==> config.mk <==
export PLATFORM = ihp-sg13g2
export DESIGN_NAME = regfile_wb_queue_flat
export DESIGN_NICKNAME = d
export VERILOG_FILES = /design/src/rtl/regfile_wb_queue_if.sv /design/src/rtl/regfile_wb_queue.sv /design/src/flat_wrapper.sv
export SDC_FILE = /design/constraint.sdc
export NUM_CORES = 1
export LEC_CHECK = 0
export BUFFER_PORTS_ARGS = -buffer_cell sg13g2_buf_4
export CAP_MARGIN = 15
export CORE_ASPECT_RATIO = 0.5
export CORE_MARGIN = 20
export CORE_UTILIZATION = 29
export DETAILED_ROUTE_END_ITERATION = 8
export GPL_ROUTABILITY_DRIVEN = 1
export HOLD_SLACK_MARGIN = 0.05
export PLACE_DENSITY = 0.49
export SLEW_MARGIN = 20
export SYNTH_ARGS = -nofsm -noshare
export SYNTH_HDL_FRONTEND = slang
export SYNTH_SLANG_ARGS = --single-unit
==> constraint.sdc <==
create_clock -name clk -period 1.7 [get_ports clk]
set_input_delay 0.425 -clock clk [delete_from_list [all_inputs] [get_ports clk]]
set_output_delay 0.425 -clock clk [all_outputs]
set_load 0.03 [all_outputs]
==> src/rtl/regfile_wb_queue_if.sv <==
// Bundled ports of the register-file writeback queue: producer handshakes,
// register-file write port, decode hazard/forwarding probes and status.
interface regfile_wb_queue_if #(
    parameter int DEPTH  = 4,
    parameter int DATA_W = 32,
    parameter int ADDR_W = 5
);
    localparam int CW = $clog2(DEPTH) + 1;

    logic              mem_valid;
    logic [ADDR_W-1:0] mem_addr;
    logic [DATA_W-1:0] mem_data;
    logic              mem_ready;

    logic              alu_valid;
    logic [ADDR_W-1:0] alu_addr;
    logic [DATA_W-1:0] alu_data;
    logic              alu_ready;

    logic              wb_slot;
    logic              write_enable;
    logic [ADDR_W-1:0] write_address;
    logic [DATA_W-1:0] data_in;

    logic [ADDR_W-1:0] chk_addr1;
    logic [ADDR_W-1:0] chk_addr2;
    logic              hazard1;
    logic              hazard2;
    logic              fwd1_hit;
    logic              fwd2_hit;
    logic [DATA_W-1:0] fwd1_data;
    logic [DATA_W-1:0] fwd2_data;

    logic [CW-1:0]     count;
    logic              drop_err;

    // Producer / register-file / decode side.
    modport master (
        output mem_valid, mem_addr, mem_data, input mem_ready,
        output alu_valid, alu_addr, alu_data, input alu_ready,
        output wb_slot, input write_enable, write_address, data_in,
        output chk_addr1, chk_addr2,
        input  hazard1, hazard2, fwd1_hit, fwd2_hit, fwd1_data, fwd2_data,
        input  count, drop_err
    );

    // Queue side.
    modport slave (
        input  mem_valid, mem_addr, mem_data, output mem_ready,
        input  alu_valid, alu_addr, alu_data, output alu_ready,
        input  wb_slot, output write_enable, write_address, data_in,
        input  chk_addr1, chk_addr2,
        output hazard1, hazard2, fwd1_hit, fwd2_hit, fwd1_data, fwd2_data,
        output count, drop_err
    );
endinterface

==> src/rtl/regfile_wb_queue.sv <==
// In-order writeback queue in front of the register-file write port, with
// pending-write hazard detection. Define REGFILE_WB_FWD_EN to enable forwarding.
module regfile_wb_queue #(
    parameter int DEPTH   = 4,
    parameter int DATA_W  = 32,
    parameter int ADDR_W  = 5,
    parameter int MAX_REG = 23
) (
    input logic              clk,
    input logic              rst,
    regfile_wb_queue_if.slave bus
);
    localparam int PW = $clog2(DEPTH);
    localparam int CW = PW + 1;
    localparam logic [ADDR_W-1:0] MAX_A  = ADDR_W'(MAX_REG);
    localparam logic [CW-1:0]     FULL   = CW'(DEPTH);
    localparam logic [CW-1:0]     ONE_LT = CW'(DEPTH - 1);
    localparam logic [CW-1:0]     TWO_LT = CW'(DEPTH - 2);

    typedef struct packed {
        logic [ADDR_W-1:0] addr;
        logic [DATA_W-1:0] data;
    } entry_t;

    entry_t          slots_q [DEPTH];
    logic [PW-1:0]   head_q, head_d;
    logic [PW-1:0]   tail_q, tail_d;
    logic [CW-1:0]   count_q, count_d;
    logic            drop_q, drop_d;

    logic            mem_fire, alu_fire;
    logic            mem_keep, alu_keep;
    logic            pop;
    logic [PW-1:0]   alu_slot;
    logic [CW-1:0]   pushes;

    // Readiness looks only at the registered count, so a same-cycle pop never frees space early.
    assign bus.mem_ready = (count_q < FULL);
    assign bus.alu_ready = (count_q <= TWO_LT) | ((count_q == ONE_LT) & ~bus.mem_valid);

    assign mem_fire = bus.mem_valid & bus.mem_ready;
    assign alu_fire = bus.alu_valid & bus.alu_ready;
    assign mem_keep = mem_fire & (bus.mem_addr <= MAX_A);
    assign alu_keep = alu_fire & (bus.alu_addr <= MAX_A);
    assign pop      = bus.wb_slot & (count_q != '0);

    // The load is older, so it takes tail and the ALU result lands behind it.
    assign alu_slot = tail_q + PW'(mem_keep);
    assign pushes   = CW'(mem_keep) + CW'(alu_keep);

    always_comb begin
        head_d  = head_q + PW'(pop);
        tail_d  = tail_q + PW'(pushes);
        count_d = count_q + pushes - CW'(pop);
        drop_d  = (mem_fire & ~mem_keep) | (alu_fire & ~alu_keep);
    end

    // NOTE: sequential state uses <= so every flop samples pre-edge values; = here would create ordering races.
    always_ff @(posedge clk) begin
        if (rst) begin
            head_q  <= '0;
            tail_q  <= '0;
            count_q <= '0;
            drop_q  <= 1'b0;
        end else begin
            head_q  <= head_d;
            tail_q  <= tail_d;
            count_q <= count_d;
            drop_q  <= drop_d;
        end
    end

    // NOTE: the entry storage is deliberately not reset; occupancy is tracked by count_q, so stale contents are never observed.
    always_ff @(posedge clk) begin
        if (!rst) begin
            if (mem_keep) slots_q[tail_q]   <= '{addr: bus.mem_addr, data: bus.mem_data};
            if (alu_keep) slots_q[alu_slot] <= '{addr: bus.alu_addr, data: bus.alu_data};
        end
    end

    assign bus.write_enable  = (count_q != '0);
    assign bus.write_address = bus.write_enable ? slots_q[head_q].addr : '0;
    assign bus.data_in       = bus.write_enable ? slots_q[head_q].data : '0;
    assign bus.count         = count_q;
    assign bus.drop_err      = drop_q;

    // Walk entries oldest to youngest; only the first count_q of them are live.
    logic          hit1, hit2;
    logic [PW-1:0] idx;

    // NOTE: every variable assigned in this always_comb gets a default first, so no latch is inferred.
    always_comb begin
        hit1 = 1'b0;
        hit2 = 1'b0;
        idx  = '0;
        for (int k = 0; k < DEPTH; k++) begin
            idx = head_q + PW'(k);
            if (CW'(k) < count_q) begin
                if (slots_q[idx].addr == bus.chk_addr1) hit1 = 1'b1;
                if (slots_q[idx].addr == bus.chk_addr2) hit2 = 1'b1;
            end
        end
    end

    assign bus.hazard1 = hit1 & (bus.chk_addr1 <= MAX_A);
    assign bus.hazard2 = hit2 & (bus.chk_addr2 <= MAX_A);

`ifdef REGFILE_WB_FWD_EN
    logic [DATA_W-1:0] fdata1, fdata2;
    logic [PW-1:0]     fidx;

    // Later (younger) matches overwrite earlier ones, leaving the entry closest to tail.
    always_comb begin
        fdata1 = '0;
        fdata2 = '0;
        fidx   = '0;
        for (int k = 0; k < DEPTH; k++) begin
            fidx = head_q + PW'(k);
            if (CW'(k) < count_q) begin
                if (slots_q[fidx].addr == bus.chk_addr1) fdata1 = slots_q[fidx].data;
                if (slots_q[fidx].addr == bus.chk_addr2) fdata2 = slots_q[fidx].data;
            end
        end
    end

    assign bus.fwd1_hit  = bus.hazard1;
    assign bus.fwd2_hit  = bus.hazard2;
    assign bus.fwd1_data = bus.hazard1 ? fdata1 : '0;
    assign bus.fwd2_data = bus.hazard2 ? fdata2 : '0;
`else
    assign bus.fwd1_hit  = 1'b0;
    assign bus.fwd2_hit  = 1'b0;
    assign bus.fwd1_data = '0;
    assign bus.fwd2_data = '0;
`endif

endmodule

==> src/flat_wrapper.sv <==
// flat-port wrapper written by rule: the top's interface ports become plain ports
module regfile_wb_queue_flat 
#(
    parameter int DEPTH   = 4,
    parameter int DATA_W  = 32,
    parameter int ADDR_W  = 5,
    parameter int MAX_REG = 23
)
  (clk, rst, bus_mem_valid, bus_mem_addr, bus_mem_data, bus_mem_ready, bus_alu_valid, bus_alu_addr, bus_alu_data, bus_alu_ready, bus_wb_slot, bus_write_enable, bus_write_address, bus_data_in, bus_chk_addr1, bus_chk_addr2, bus_hazard1, bus_hazard2, bus_fwd1_hit, bus_fwd2_hit, bus_fwd1_data, bus_fwd2_data, bus_count, bus_drop_err);
  regfile_wb_queue_if #(.DEPTH(DEPTH), .DATA_W(DATA_W), .ADDR_W(ADDR_W)) bus_i ();
  input logic clk;
  input logic rst;
  input wire logic [$bits(bus_i.mem_valid)-1:0] bus_mem_valid;
  input wire logic [$bits(bus_i.mem_addr)-1:0] bus_mem_addr;
  input wire logic [$bits(bus_i.mem_data)-1:0] bus_mem_data;
  output wire logic [$bits(bus_i.mem_ready)-1:0] bus_mem_ready;
  input wire logic [$bits(bus_i.alu_valid)-1:0] bus_alu_valid;
  input wire logic [$bits(bus_i.alu_addr)-1:0] bus_alu_addr;
  input wire logic [$bits(bus_i.alu_data)-1:0] bus_alu_data;
  output wire logic [$bits(bus_i.alu_ready)-1:0] bus_alu_ready;
  input wire logic [$bits(bus_i.wb_slot)-1:0] bus_wb_slot;
  output wire logic [$bits(bus_i.write_enable)-1:0] bus_write_enable;
  output wire logic [$bits(bus_i.write_address)-1:0] bus_write_address;
  output wire logic [$bits(bus_i.data_in)-1:0] bus_data_in;
  input wire logic [$bits(bus_i.chk_addr1)-1:0] bus_chk_addr1;
  input wire logic [$bits(bus_i.chk_addr2)-1:0] bus_chk_addr2;
  output wire logic [$bits(bus_i.hazard1)-1:0] bus_hazard1;
  output wire logic [$bits(bus_i.hazard2)-1:0] bus_hazard2;
  output wire logic [$bits(bus_i.fwd1_hit)-1:0] bus_fwd1_hit;
  output wire logic [$bits(bus_i.fwd2_hit)-1:0] bus_fwd2_hit;
  output wire logic [$bits(bus_i.fwd1_data)-1:0] bus_fwd1_data;
  output wire logic [$bits(bus_i.fwd2_data)-1:0] bus_fwd2_data;
  output wire logic [$bits(bus_i.count)-1:0] bus_count;
  output wire logic [$bits(bus_i.drop_err)-1:0] bus_drop_err;
  assign bus_i.mem_valid = bus_mem_valid;
  assign bus_i.mem_addr = bus_mem_addr;
  assign bus_i.mem_data = bus_mem_data;
  assign bus_mem_ready = bus_i.mem_ready;
  assign bus_i.alu_valid = bus_alu_valid;
  assign bus_i.alu_addr = bus_alu_addr;
  assign bus_i.alu_data = bus_alu_data;
  assign bus_alu_ready = bus_i.alu_ready;
  assign bus_i.wb_slot = bus_wb_slot;
  assign bus_write_enable = bus_i.write_enable;
  assign bus_write_address = bus_i.write_address;
  assign bus_data_in = bus_i.data_in;
  assign bus_i.chk_addr1 = bus_chk_addr1;
  assign bus_i.chk_addr2 = bus_chk_addr2;
  assign bus_hazard1 = bus_i.hazard1;
  assign bus_hazard2 = bus_i.hazard2;
  assign bus_fwd1_hit = bus_i.fwd1_hit;
  assign bus_fwd2_hit = bus_i.fwd2_hit;
  assign bus_fwd1_data = bus_i.fwd1_data;
  assign bus_fwd2_data = bus_i.fwd2_data;
  assign bus_count = bus_i.count;
  assign bus_drop_err = bus_i.drop_err;
  regfile_wb_queue #(.DEPTH(DEPTH), .DATA_W(DATA_W), .ADDR_W(ADDR_W), .MAX_REG(MAX_REG)) u_core (.clk(clk), .rst(rst), .bus(bus_i));
endmodule
# Word-level counts from Yosys, hierarchy flattened
# Memory sizes are Yosys's and may differ from the RTL's. A register that Yosys moved wholly into a read port is not among the register bits.
# Index checks and enable logic that the tools add are counted.
[word_totals] regBits=8 ramBits=148 inputBits=89 out_inout_bits=112 elab_cells=74 n_memories=1
[memory_table] name="u_core.slots_q" depth=4 width=37 read_ports=4 rd_clocked_by_memory_dff=1 write_ports=2 line_no="regfile_wb_queue.sv:25" text="entry_t slots_q [DEPTH];"
[op_classes] addsub=9 magnitude_cmp=10 eq_ne=9 muxes=25 bitwise_logic=15 reduce_logical=1
[ops] op="5-bit == test" n=8
[ops] op="32-bit two-way mux" n=1
[ops] op="1-bit two-way mux" n=22
[ops] op="5-bit less-or-equal comparator, second input constant" n=4
[ops] op="1-bit bitwise AND" n=10
[ops] op="1-bit by 3-bit < comparator with 1-bit output, first input constant" n=2
[ops] op="2-bit by 3-bit < comparator with 1-bit output, first input constant" n=2
[ops] op="5-bit two-way mux" n=1
[ops] op="2-bit by 1-bit adder with 2-bit output" n=2
[ops] op="2-bit adder, second input constant" n=2
[ops] op="3-bit adder" n=1
[ops] op="3-bit by 2-bit == test with 1-bit output, second input constant" n=1
[ops] op="3-bit by 2-bit less-or-equal comparator with 1-bit output, second input constant" n=1
[ops] op="3-bit < comparator, second input constant" n=1
[ops] op="1-bit inverter" n=3
[ops] op="3-bit nonzero test" n=1
[ops] op="3-bit by 1-bit subtractor with 3-bit output" n=1
[ops] op="1-bit by 1-bit adder with 2-bit output" n=1
[ops] op="2-bit by 1-bit adder with 2-bit output, second input constant" n=1
[ops] op="2-bit adder" n=1
[ops] op="2-bit two-way mux" n=1
[ops] op="1-bit bitwise OR" n=2

# Longest topological paths before layout
# Gate-level depths: netlist of the first run.
[logic_depth] word_depth=10 mapped_depth=11 ltp_nobuf=6

# Worst setup path after synthesis of the first run
# OpenSTA, ideal clock, no wires.
[synth_timing] kind="register to output" startpoint="register u_core.head_q[0]" endpoint="output bus_hazard1" arrival_ps=1325 t_required_ps=1275 slack_ps=-50 stages_incl_launch_ff=9 n_path_buf=3 cell_sequence="dfrbpq_1 buf_4 buf_2 buf_2 mux2_1 xor2_1 nor4_1 a22oi_1 a22oi_1"
[synth_via] elab_chain_cells=10 word_cells_on_any_way=14 cone_classes="add/sub: 3; eq/ne: 3; mux: 6; bitwise: 1; memory: 1"
[synth_lines] element="start: declaration" line_no="regfile_wb_queue.sv:26" text="logic [PW-1:0] head_q, head_d;"
[synth_lines] element="start signal: assignment" line_no="regfile_wb_queue.sv:61" text="head_q <= '0;"
[synth_lines] element="start signal: assignment" line_no="regfile_wb_queue.sv:66" text="head_q <= head_d;"
[synth_lines] element="2-bit by 1-bit adder with 2-bit output" line_no="regfile_wb_queue.sv:97" text="idx = head_q + PW'(k);"
[synth_lines] element="memory 4 x 37 bit *"
[synth_lines] element="5-bit == test" line_no="regfile_wb_queue.sv:99" text="if (slots_q[idx].addr == bus.chk_addr1) hit1 = 1'b1;"
[synth_lines] element="1-bit two-way mux" line_no="regfile_wb_queue.sv:99"
[synth_lines] element="1-bit two-way mux" line_no="regfile_wb_queue.sv:98" text="if (CW'(k) < count_q) begin"
[synth_lines] element="1-bit two-way mux" line_no="regfile_wb_queue.sv:99"
[synth_lines] element="1-bit two-way mux" line_no="regfile_wb_queue.sv:98"
[synth_lines] element="1-bit two-way mux" line_no="regfile_wb_queue.sv:99"
[synth_lines] element="1-bit two-way mux *" line_no="regfile_wb_queue.sv:98"
[synth_lines] element="1-bit bitwise AND *" line_no="regfile_wb_queue.sv:105" text="assign bus.hazard1 = hit1 & (bus.chk_addr1 <= MAX_A);"
[synth_lines] element="end: declaration" line_no="flat_wrapper.sv:27" text="output wire logic [$bits(bus_i.hazard1)-1:0] bus_hazard1;"
# Mark *: on every way between the ends. The rest lies on a longest branch, timed or not.

# Worst setup path after layout of the first run
[layout_timing] startpoint="register u_core.head_q[1]" endpoint="output bus_hazard2"
[layout_via] elab_chain_cells=10 word_cells_on_any_way=14 cone_classes="add/sub: 3; eq/ne: 3; mux: 6; bitwise: 1; memory: 1"
[layout_lines] element="2-bit by 1-bit adder with 2-bit output" line_no="regfile_wb_queue.sv:97"
[layout_lines] element="memory 4 x 37 bit *"
[layout_lines] element="5-bit == test" line_no="regfile_wb_queue.sv:100" text="if (slots_q[idx].addr == bus.chk_addr2) hit2 = 1'b1;"
[layout_lines] element="1-bit two-way mux" line_no="regfile_wb_queue.sv:100"
[layout_lines] element="1-bit two-way mux" line_no="regfile_wb_queue.sv:98"
[layout_lines] element="1-bit two-way mux" line_no="regfile_wb_queue.sv:100"
[layout_lines] element="1-bit two-way mux" line_no="regfile_wb_queue.sv:98"
[layout_lines] element="1-bit two-way mux" line_no="regfile_wb_queue.sv:100"
[layout_lines] element="1-bit two-way mux *" line_no="regfile_wb_queue.sv:98"
[layout_lines] element="1-bit bitwise AND *" line_no="regfile_wb_queue.sv:106" text="assign bus.hazard2 = hit2 & (bus.chk_addr2 <= MAX_A);"
[layout_lines] element="end: declaration" line_no="flat_wrapper.sv:28" text="output wire logic [$bits(bus_i.hazard2)-1:0] bus_hazard2;"
# Marked as above.

==> flow_summary.yaml, run 1 <==
worst_setup_path:
  worst_r2r_endpoint: "u_core.slots_q[1][18]"
  critical_path_class: "reg -> out"
  ff2ff_path_depth: 9
  crit_path_buf_inv_count: 3
  reg2reg_slack_ns: 0.12
  timing.critical_path.from_type: "register"
  cpMaxStageDelayCell: "dfrbpq_2"
  cpPeakStageDelay_ns: 0.23
  worst_ep_required_time_ns: 1.27
  rr_startpoint: "u_core.bus.count[1]"
  crit_end_element: "output port"
  cp_cell_sequence: "buf_8 > buf_1 > mux2_1 > mux2_1 > xnor2_1 > and4_2 > a22oi_1 > a22oi_1 > buf_4"
  worst-path-max-fanout: 7
  worst_ep_arrival_time_ns: 1.60
  worst_path_dominant_cell_family: "buffers and inverters"
timing:
  timing.fmax_mhz: 493.1
  fin_setup_tns_ns: -1.253
  final_critical_path_setup_slack_ns: -0.3281
  finalClockSkew_ns: 0.007554
  final_critical_path_share_of_the_clock_period_pct: 119.3
  finalSetupViolations: 16
  worst_slew_pin_slew_ns: 0.2388
  max_fanout_violation_count: 1
  finalWorstPathRequiredPeriod_ns: 2.028
  grt_setup_unrepaired: "true"
  timing.final.max_slew_violations: 0
  worst_slew_margin_rel_pct: 90.48
  finalHoldViolations: 0
grt:
  maximum_number_of_pins_on_one_net_before_global_route_repair: 17
  grt_pass1_vias: 8904
  grt_remaining_overflow: 0
  grt.total_usage_pct: 6.410
  grt_first_pass_wirelength_um: 63600
  number_of_antenna_violations_at_the_first_check_in_global_routing: 0
route:
  wl_metal3_um: 17850
  route.detailed.drc: 0
  wirelength_um: 42620
  wl_metal2_um: 24070
  detailedRoute.firstIterationViolations: 314
  route.antenna.remaining_nets: 0
  routed_via_density: 5.542
  avgRoutedWirePerCell_um: 28.60
  detailroute.via_count: 8257
  drt_first_pass_iters: 4
  wl_metal4_um: 687
cells_and_area:
  antenna-diode-count: 0
  stdcell_area_mm2: 0.02533
  final_cell_count_no_fill: 1490
  filler_cell_count: 3611
  post_route_cells_drive_above_1_share_pct: 23.69
  final_net_count: 1577
  area_delta_synth_final_pct: 41.12
min_path:
  min-delay-start: "u_core.slots_q[3][9]"
  min-delay-path-class: "reg -> reg"
  terminating_pin_of_the_worst_hold_path: "u_core.slots_q[3][9]"
  worst_hold_path.num_cells: 2
outcome:
  violations: "fanout limit, setup timing"
  outcome: "complete, but fails checks"
die:
  design.portCount: 201
  fp.dieArea_mm2: 0.08461
  tap_cell_count: 0
  chipHeight_um: 215.9
  die_width_um: 391.8
  rows: 45
  fp.coreArea_mm2: 0.05977
  initial_core_util_pct: 30.03
clocking:
  tritoncts_num_sinks: 156
  clock_path_buffers: 3
  cts_htree_levels: 5
  clk-insertion-delay-late_ns: 0.29
  cts_tree: "built"
  cts-root-buf: "buf_16"
  clk_pin_slew_ns: 0.02
  numCtsBuffers: 49
  holdBufCountCts: 0
logic_synthesis:
  seq_area_frac_synth_pct: 42.58
  yosys.cell_types.count: 36
  synth_area_mm2: 0.01795
  number_of_standard_cells_after_synthesis: 1051
  postSynthRegisterBits: 156
  ys.flop_type: "dfrbpq_1"
  number_of_synthesis_warnings: 1
  postSynthAreaPerCell_um2: 17.08
placed_design:
  dp_hpwl_um: 34540
  post_detailed_placement_cell_area_mm2: 0.02180
  portBuffers: 134
  finalWeightedCongestion: 0.5320
  dpl.cell_count: 1413
power_and_ir_drop:
  power.ir.vdd_worst_mv: 9.599
  total_power_density_per_cell_area_mw_per_mm2: 728.6
  power_leakage_nw: 2371
flow_run:
  max_cap_viol_count: 0
## metal layers
metal	up-vias	share of wire, %	global-route usage, %
Metal5	-	0.012	0
Metal2	3730	56	16.20
Metal3	121	42	10.13
Metal1	4404	-	-
Metal4	2	1.6	0.02047
## report_power, final
part | total (W) | internal, W | switching (W)
clock network | 0.00571 | 0.00418 | 0.00153
logic | 0.00484 | 0.00275 | 0.00209
registers | 0.00791 | 0.00721 | 0.000696
total | 0.0185 | 0.0141 | 0.00432
## cell type report
| type | instances | area, um^2 | share of cell area [%] |
|---|---|---|---|
| Inverter | 154 | 841.9 | 3.324 |
| Tie cell | 222 | 1611 | 6.361 |
| Sequential cell | 156 | 7651 | 30.21 |
| Multi-Input combinational cell | 582 | 7978 | 31.49 |
| Clock inverter | 4 | 21.77 | 0.08595 |
| Clock buffer | 49 | 2223 | 8.774 |
| Timing Repair Buffer | 323 | 5004 | 19.76 |
## worst reg2reg max path, stage by stage (launching register included)
cell	delay, ns
dfrbpq_2	0.19
buf_1	0.10
nand3_1	0.07
nand4_1	0.21
a21oi_1	0.21
o21ai_1	0.18
buf_8	0.13
buf_1	0.14
buf_1	0.10
a21o_1	0.11
## metrics by stage
stage               hold slack (ns)  utilization [%]  total power, W  setup slack [ns]
global route                 0.2608            42.38         0.01922           -0.4422
floorplan                    0.2622                -         0.01060           0.01306
CTS                          0.2595            41.10         0.01813           -0.3200
global placement             0.2772            36.48         0.01208          -0.07190
finish                       0.2839            42.38         0.01846           -0.3281
detailed placement           0.2799            36.48         0.01214          -0.09118
## cells in the final DEF, fill, tap and decap left out, types with 3 or more instances in the layout
| cell | netlist | final |
|---|---|---|
| inv_1 | 152 | 156 |
| a221oi_1 | 41 | 41 |
| or2_1 | 3 | 3 |
| a21oi_1 | 10 | 8 |
| buf_8 | 8 | 78 |
| buf_16 | 4 | 61 |
| dfrbpq_2 | 0 | 5 |
| buf_2 | 35 | 28 |
| buf_1 | 84 | 84 |
| nand2b_1 | 5 | 5 |
| and2_1 | 8 | 8 |
| xor2_1 | 30 | 30 |
| nor2b_2 | 1 | 32 |
| a22oi_1 | 80 | 80 |
| nor4_2 | 0 | 5 |
| dfrbpq_1 | 156 | 151 |
| o21ai_1 | 117 | 117 |
| mux2_2 | 7 | 12 |
| buf_4 | 26 | 121 |
| nand3_1 | 12 | 12 |
| nor2_1 | 15 | 15 |
| tielo | 1 | 66 |
| xnor2_1 | 24 | 24 |
| nand2_1 | 42 | 42 |
| tiehi | 1 | 156 |
| mux4_1 | 42 | 42 |
| a21oi_2 | 1 | 3 |
| a21o_1 | 43 | 43 |
| mux2_1 | 49 | 44 |
| nor2b_1 | 34 | 3 |
## synthesized netlist by cell type (34+ instances only)
cell type,instances,area share [%]
nand2_1,42,1.7
dfrbpq_1,156,43
mux2_1,49,5.0
a22oi_1,80,4.8
buf_1,84,3.4
mux4_1,42,8.9
o21ai_1,117,5.9
inv_1,152,4.6
nor2b_1,34,1.7
buf_2,35,1.8
a21o_1,43,3.0
a221oi_1,41,3.3
## repair_timing
item	in CTS	in global routing
pin swaps	1	9
setup endpoints to repair	38	38
endpoints found under the hold margin	0	0
gates resized for setup	71	78
setup buffers	4	23
## registers in the layout (all words and copies together) (netlist names)
name / cells
u_core.bus.count: 3
u_core.bus.drop_err: 1
u_core.head_q: 2
u_core.slots_q: 148
u_core.tail_q: 2
## cell families after synthesis
logic type	Yosys count	synth area share, %
buf+inv	311	14.02
compound gates	292	17.70
flops	156	42.58
simple gates	138	6.602
mux	98	14.65
xor+xnor	54	4.367
other cells	2	0.08088
## worst max path at each step
stage | start | endpoint | slack (ns) | cells past startpoint
3_5_place_dp | u_core.head_q[1] | bus_hazard2 | -0.09 | 8
5_1_grt | u_core.head_q[1] | bus_hazard1 | -0.44 | 9
3_3_place_gp | u_core.head_q[1] | bus_hazard2 | -0.07 | 8
6_report | u_core.head_q[1] | bus_hazard2 | -0.33 | 9
4_1_cts | u_core.head_q[1] | bus_hazard2 | -0.32 | 9
2_1_floorplan | u_core.head_q[1] | bus_hazard1 | 0.01 | 8
Note: power is estimated with default switching activity, not from simulation.
==> run 2: changes to the inputs <==
SETUP_SLACK_MARGIN = 0.4   (was not set)
==> run 2 against run 1 <==
  * The flow still finishes with violations (fanout limit, setup timing)
  * Non-clock buffer count increased by 33
  * First-iteration DRC count grew 5.4%
  * Critical path depth down 1
  * Fmax is 0.28% higher
  * Final area increased by 7.2%
  * Sequential cell count did not move
  * Critical path type unchanged
  * Critical endpoint is now bus_hazard1
  * Largest cell class unchanged
  * Largest power group unchanged
==> flow_summary.yaml, run 2 (same netlist as run 1, synthesis figures left out) <==
clocking:
  clk-insertion-delay-late_ns: 0.29
  cts-root-buf: "buf_16"
  cts_tree: "built"
  numCtsBuffers: 49
  clk_pin_slew_ns: 0.02
  cts_htree_levels: 5
  holdBufCountCts: 0
  clock_path_buffers: 3
  tritoncts_num_sinks: 156
die:
  chipHeight_um: 215.9
  design.portCount: 201
  die_width_um: 391.8
  fp.coreArea_mm2: 0.05977
  tap_cell_count: 0
  rows: 45
  initial_core_util_pct: 30.03
  fp.dieArea_mm2: 0.08461
timing:
  grt_setup_unrepaired: "true"
  timing.fmax_mhz: 494.5
  worst_slew_margin_rel_pct: 92.72
  final_critical_path_setup_slack_ns: -0.3224
  max_fanout_violation_count: 1
  finalClockSkew_ns: 0.004952
  finalWorstPathRequiredPeriod_ns: 2.022
  holdWs_ns: 0.2824
  final_critical_path_share_of_the_clock_period_pct: 119.0
  timing.final.max_slew_violations: 0
  fin_setup_tns_ns: -0.6211
  finalHoldViolations: 0
  finalSetupViolations: 2
  worst_slew_pin_slew_ns: 0.1825
power_and_ir_drop:
  clockPowerShare_pct: 30.5
  internal-power_w: 0.01434
  proportion_of_power_drawn_by_combinational_gates_pct: 27.2
  total_power_density_per_cell_area_mw_per_mm2: 688.5
  power.share.sequential_pct: 42.3
  post-layout-total-power_w: 0.01870
  total_switching_power_w: 0.004362
  power.ir.vdd_worst_mv: 18.35
  sw_frac_of_total_pct: 23.32
  power_leakage_nw: 2312
worst_setup_path:
  cpMaxStageDelayCell: "mux4_1"
  critical_path_class: "reg -> out"
  crit_end_element: "output port"
  cp_cell_sequence: "buf_8 > mux4_1 > xor2_1 > nor4_1 > a22oi_1 > or2_1 > a22oi_1 > buf_4"
  worst-path-max-fanout: 8
  ff2ff_path_depth: 12
  cpPeakStageDelay_ns: 0.26
  worst_path_dominant_cell_family: "simple AND/OR/NAND/NOR gates"
  worst_ep_arrival_time_ns: 1.60
  timing.critical_path.from_type: "register"
  cp_dominant_cell_by_count: "a22oi_1"
  worst_ep_required_time_ns: 1.27
  rr_startpoint: "u_core.bus.count[1]"
  worst_r2r_endpoint: "u_core.slots_q[1][14]"
  reg2reg_slack_ns: 0.25
  crit_path_buf_inv_count: 2
grt:
  grt_pass1_vias: 8997
  grt.total_usage_pct: 6.565
  number_of_antenna_violations_at_the_first_check_in_global_routing: 0
  grt_first_pass_wirelength_um: 65050
  grt_remaining_overflow: 0
  maximum_number_of_pins_on_one_net_before_global_route_repair: 17
cells_and_area:
  antenna-diode-count: 0
  filler_cell_count: 3424
  largest_register: "u_core.slots_q"
  final_net_count: 1610
  layout_common_cells: "tiehi (156), inv_1 (155), dfrbpq_1 (151)"
  layout.cells.most_common: "tiehi"
  area_delta_synth_final_pct: 51.31
  largest_register_ffs: 148
  post_route_cells_drive_above_1_share_pct: 27.91
  finish.utilization_pct: 45.44
min_path:
  min-delay-path-class: "reg -> reg"
  worst_hold_path.num_cells: 2
  terminating_pin_of_the_worst_hold_path: "u_core.slots_q[3][29]"
  min-delay-start: "u_core.slots_q[3][29]"
placed_design:
  portBuffers: 134
  dp_hpwl_um: 33810
  finalWeightedCongestion: 0.5359
route:
  avgRoutedWirePerCell_um: 28.54
  route.antenna.remaining_nets: 0
  wirelength_um: 43460
  drt_first_pass_iters: 4
  detailedRoute.firstIterationViolations: 331
  route.detailed.drc: 0
  routed_via_density: 5.516
  detailroute.via_count: 8401
flow_run:
  max_cap_viol_count: 0
outcome:
  violations: "fanout limit, setup timing"
  outcome: "complete, but fails checks"
run 2: worst max-delay path by stage:
| stage | start | endpoint | slack [ns] | cells past startpoint |
|---|---|---|---|---|
| floorplan | u_core.head_q[1] | bus_hazard2 | 0.03 | 8 |
| global placement | bus_mem_valid | u_core.slots_q[1][32] | -0.10 | 9 |
| detailed placement | u_core.head_q[1] | bus_hazard2 | -0.12 | 9 |
| CTS | u_core.head_q[1] | bus_hazard1 | -0.34 | 9 |
| global route | u_core.head_q[1] | bus_hazard2 | -0.43 | 10 |
| finish | u_core.head_q[0] | bus_hazard1 | -0.32 | 8 |
run 2: tightest hold or removal path, stage by stage, from the launching register on:
cell,delay [ns]
dfrbpq_1,0.17
nand2_1,0.04
o21ai_1,0.04
run 2: through the flow:
stage	std cells	area [um^2]	worst slack [ns]
final	1523	27160	-0.3224
after global routing	1523	27160	-0.4302
after CTS	1510	26500	-0.3399
after detailed placement	1421	22000	-0.1158
after global placement	1421	22000	-0.1021
after floorplan	1271	20010	0.02712
run 2: layout make-up:
class	instances	area, um^2	area share [%]
Timing Repair Buffer	356	6746	24.84
Tie cell	222	1611	5.932
Clock buffer	49	2223	8.184
Sequential cell	156	7651	28.17
Multi-Input combinational cell	582	8060	29.67
Inverter	154	847.3	3.120
Clock inverter	4	21.77	0.08017
run 2: what timing repair did:
item,4_1_cts,5_1_grt
gates resized for setup,203,56
setup buffers,36,13
endpoints found under the setup margin,189,192
pin swaps,34,21
run 2: per-layer routing:
layer | track usage (%) | up-vias | wire length (um)
Metal5 | 0 | - | 0
Metal4 | 0 | 0 | 796
Metal3 | 10.09 | 128 | 17810
Metal2 | 16.97 | 3787 | 24860
Metal1 | - | 4486 | -
run 2: power by group through the flow:
stage	Clock, W	Sequential (W)	Combinational, W
3_5_place_dp	0	0.00796	0.00432
2_1_floorplan	0	0.00764	0.00319
3_3_place_gp	0	0.00794	0.00428
5_1_grt	0.00591	0.00806	0.00550
6_report	0.00570	0.00791	0.00508
4_1_cts	0.00575	0.00793	0.00496
==> run 3: changes to the inputs <==
CORE_MARGIN = not set   (was 20)
CORE_UTILIZATION = 35   (was 29)
PLACE_DENSITY = 0.56   (was 0.49)
TNS_END_PERCENT = 5   (was not set)
==> run 3 against run 2 <==
  * Utilization up 7.9 points
  * Final area down 2.7%
  * Clock power barely moved
  * Largest cell class unchanged
  * Die area decreased by 18%
  * Clock-buffer cell count is the same
  * The flow still finishes with violations (fanout limit, setup timing)
  * Register-to-register slack hardly changed
  * Via count down 1.5%
  * Sequential share of layout area grew 0.79 points
  * Power down 0.86%
  * Non-clock buffer count fell by 52
==> flow_summary.yaml, run 3 (same netlist as run 1, synthesis figures left out) <==
outcome:
  outcome: "complete, but fails checks"
  violations: "fanout limit, setup timing"
timing:
  finalWorstPathRequiredPeriod_ns: 2.047
  grt_setup_unrepaired: "true"
  worst_slew_margin_rel_pct: 87.23
  worst_slew_pin_slew_ns: 0.3202
  final_critical_path_setup_slack_ns: -0.3474
  timing.final.max_slew_violations: 0
  finalHoldViolations: 0
  max_fanout_violation_count: 1
  finalClockSkew_ns: 0.005183
  fin_setup_tns_ns: -0.6601
  timing.fmax_mhz: 488.4
  finalSetupViolations: 2
  final_critical_path_share_of_the_clock_period_pct: 120.4
power_and_ir_drop:
  power_leakage_nw: 1718
  total_power_density_per_cell_area_mw_per_mm2: 701.8
  power.ir.vdd_worst_mv: 14.36
route:
  top_layer: "Metal4"
  wl_metal4_um: 890
  detailedRoute.firstIterationViolations: 467
  route.detailed.drc: 0
  wirelength_um: 42610
  routed_via_density: 5.626
  detailroute.via_count: 8276
  route.antenna.remaining_nets: 0
  wl_metal3_um: 18070
  drt_first_pass_iters: 4
  avgRoutedWirePerCell_um: 28.96
  wl_metal2_um: 23640
worst_setup_path:
  crit_end_element: "output port"
  timing.critical_path.from_type: "register"
  cp_cell_sequence: "buf_8 > buf_1 > mux2_2 > mux2_1 > xor2_1 > nor4_2 > a22oi_1 > a22oi_1 > buf_4"
  worst_r2r_endpoint: "u_core.slots_q[3][32]"
  cpPeakStageDelay_ns: 0.21
  worst_setup_path_startpoint: "u_core.head_q[1]"
  worst-path-max-fanout: 8
  cpMaxStageDelayCell: "dfrbpq_2"
  critical_path_class: "reg -> out"
  rr_startpoint: "u_core.bus.count[1]"
  cp_dominant_cell_by_count: "a22oi_1"
  worst_ep_required_time_ns: 1.27
  reg2reg_slack_ns: 0.24
  worst_ep_arrival_time_ns: 1.62
  ff2ff_path_depth: 9
  cp-endpoint: "bus_hazard2"
cells_and_area:
  largest_register: "u_core.slots_q"
  layout_common_cells: "tiehi (156), inv_1 (155), dfrbpq_1 (151)"
  area_delta_synth_final_pct: 47.19
  largest_register_ffs: 148
  layout.cells.most_common: "tiehi"
  finish.utilization_pct: 53.33
  filler_cell_count: 2642
  post_route_cells_drive_above_1_share_pct: 27.33
  final_net_count: 1558
  antenna-diode-count: 0
clocking:
  clock_path_buffers: 3
  cts_htree_levels: 5
  cts-root-buf: "buf_16"
  holdBufCountCts: 0
  tritoncts_num_sinks: 156
  clk-insertion-delay-late_ns: 0.29
  clk_pin_slew_ns: 0.02
  numCtsBuffers: 49
  cts_tree: "built"
flow_run:
  max_cap_viol_count: 0
die:
  fp.coreArea_mm2: 0.04954
  fp.dieArea_mm2: 0.06932
  tap_cell_count: 0
  initial_core_util_pct: 36.23
  chipHeight_um: 195.1
  design.portCount: 201
  rows: 41
  die_width_um: 355.3
min_path:
  min-delay-path-class: "in -> reg"
grt:
  grt_first_pass_wirelength_um: 64600
  grt_remaining_overflow: 0
  grt_pass1_vias: 8850
  number_of_antenna_violations_at_the_first_check_in_global_routing: 0
  maximum_number_of_pins_on_one_net_before_global_route_repair: 17
  grt.total_usage_pct: 7.895
placed_design:
  dp_hpwl_um: 33190
  portBuffers: 134
  finalWeightedCongestion: 0.5734
run 3: cell types whose count changed in the layout (fill, tap and decap cells not counted), moves of 9 or more:
cell     delta
nand2_1    -16
nor2b_2     -9
nor2b_1     +9
buf_4       -9
buf_1      -22
buf_2      -12
nand2_2    +16
run 3: worst min path at each step:
stage / startpoint / end / slack (ns) / cells past startpoint
after floorplan: u_core.slots_q[3][0] / u_core.slots_q[3][0] / 0.26 / 2
after global placement: u_core.slots_q[3][3] / u_core.slots_q[3][3] / 0.27 / 2
after detailed placement: u_core.slots_q[3][27] / u_core.slots_q[3][27] / 0.28 / 2
after CTS: rst / u_core.bus.drop_err / 0.25 / 2
after global routing: rst / u_core.bus.drop_err / 0.25 / 2
final: rst / u_core.bus.drop_err / 0.28 / 2
run 3: critical path: cells and delay by family, from the launching register on:
kind,cells,cell delay [ns]
xor+xnor,1,0.11
buf+inv,3,0.31
flops,1,0.21
compound gates,2,0.23
simple gates,1,0.13
mux,2,0.33
run 3: repair_timing:
action                     4_1_cts  5_1_grt
cloned                           0        0
setup endpoints to repair      191      189
resized for setup              188       71
pin swaps                       78      135
setup buffers                    7        6
run 3: per-stage QoR:
| step | instances | hold WS, ns | cell area, um^2 | setup WS (ns) | total power (W) |
|---|---|---|---|---|---|
| floorplan | 1271 | 0.2622 | 19670 | 0.02712 | 0.01065 |
| global placement | 1405 | 0.2737 | 21790 | -0.05895 | 0.01204 |
| detailed placement | 1405 | 0.2782 | 21790 | -0.07833 | 0.01212 |
| CTS | 1465 | 0.2453 | 25720 | -0.3325 | 0.01830 |
| global route | 1471 | 0.2477 | 26420 | -0.4692 | 0.01929 |
| finish | 1471 | 0.2794 | 26420 | -0.3474 | 0.01854 |
run 3: layer usage:
metal / up-vias / track usage, %
Metal5: - / 0
Metal2: 3755 / 19.90
Metal4: 0 / 0.1593
Metal1: 4381 / -
Metal3: 140 / 12.30
run 3: where the power goes:
group / internal, W / switching [W]
clock: 0.00418 / 0.00154
sequential: 0.00721 / 0.000720
combinational: 0.00280 / 0.00210
total: 0.0142 / 0.00435
run 3: area by class of cell:
type | count | area [um^2] | area share, %
clock buffers | 49 | 2223 | 8.413
clock inverters | 4 | 21.77 | 0.08241
inverters | 154 | 847.3 | 3.207
multi-input cells | 582 | 8083 | 30.60
flip-flops and latches | 156 | 7651 | 28.96
tie cells | 222 | 1611 | 6.098
repair buffers | 304 | 5982 | 22.64
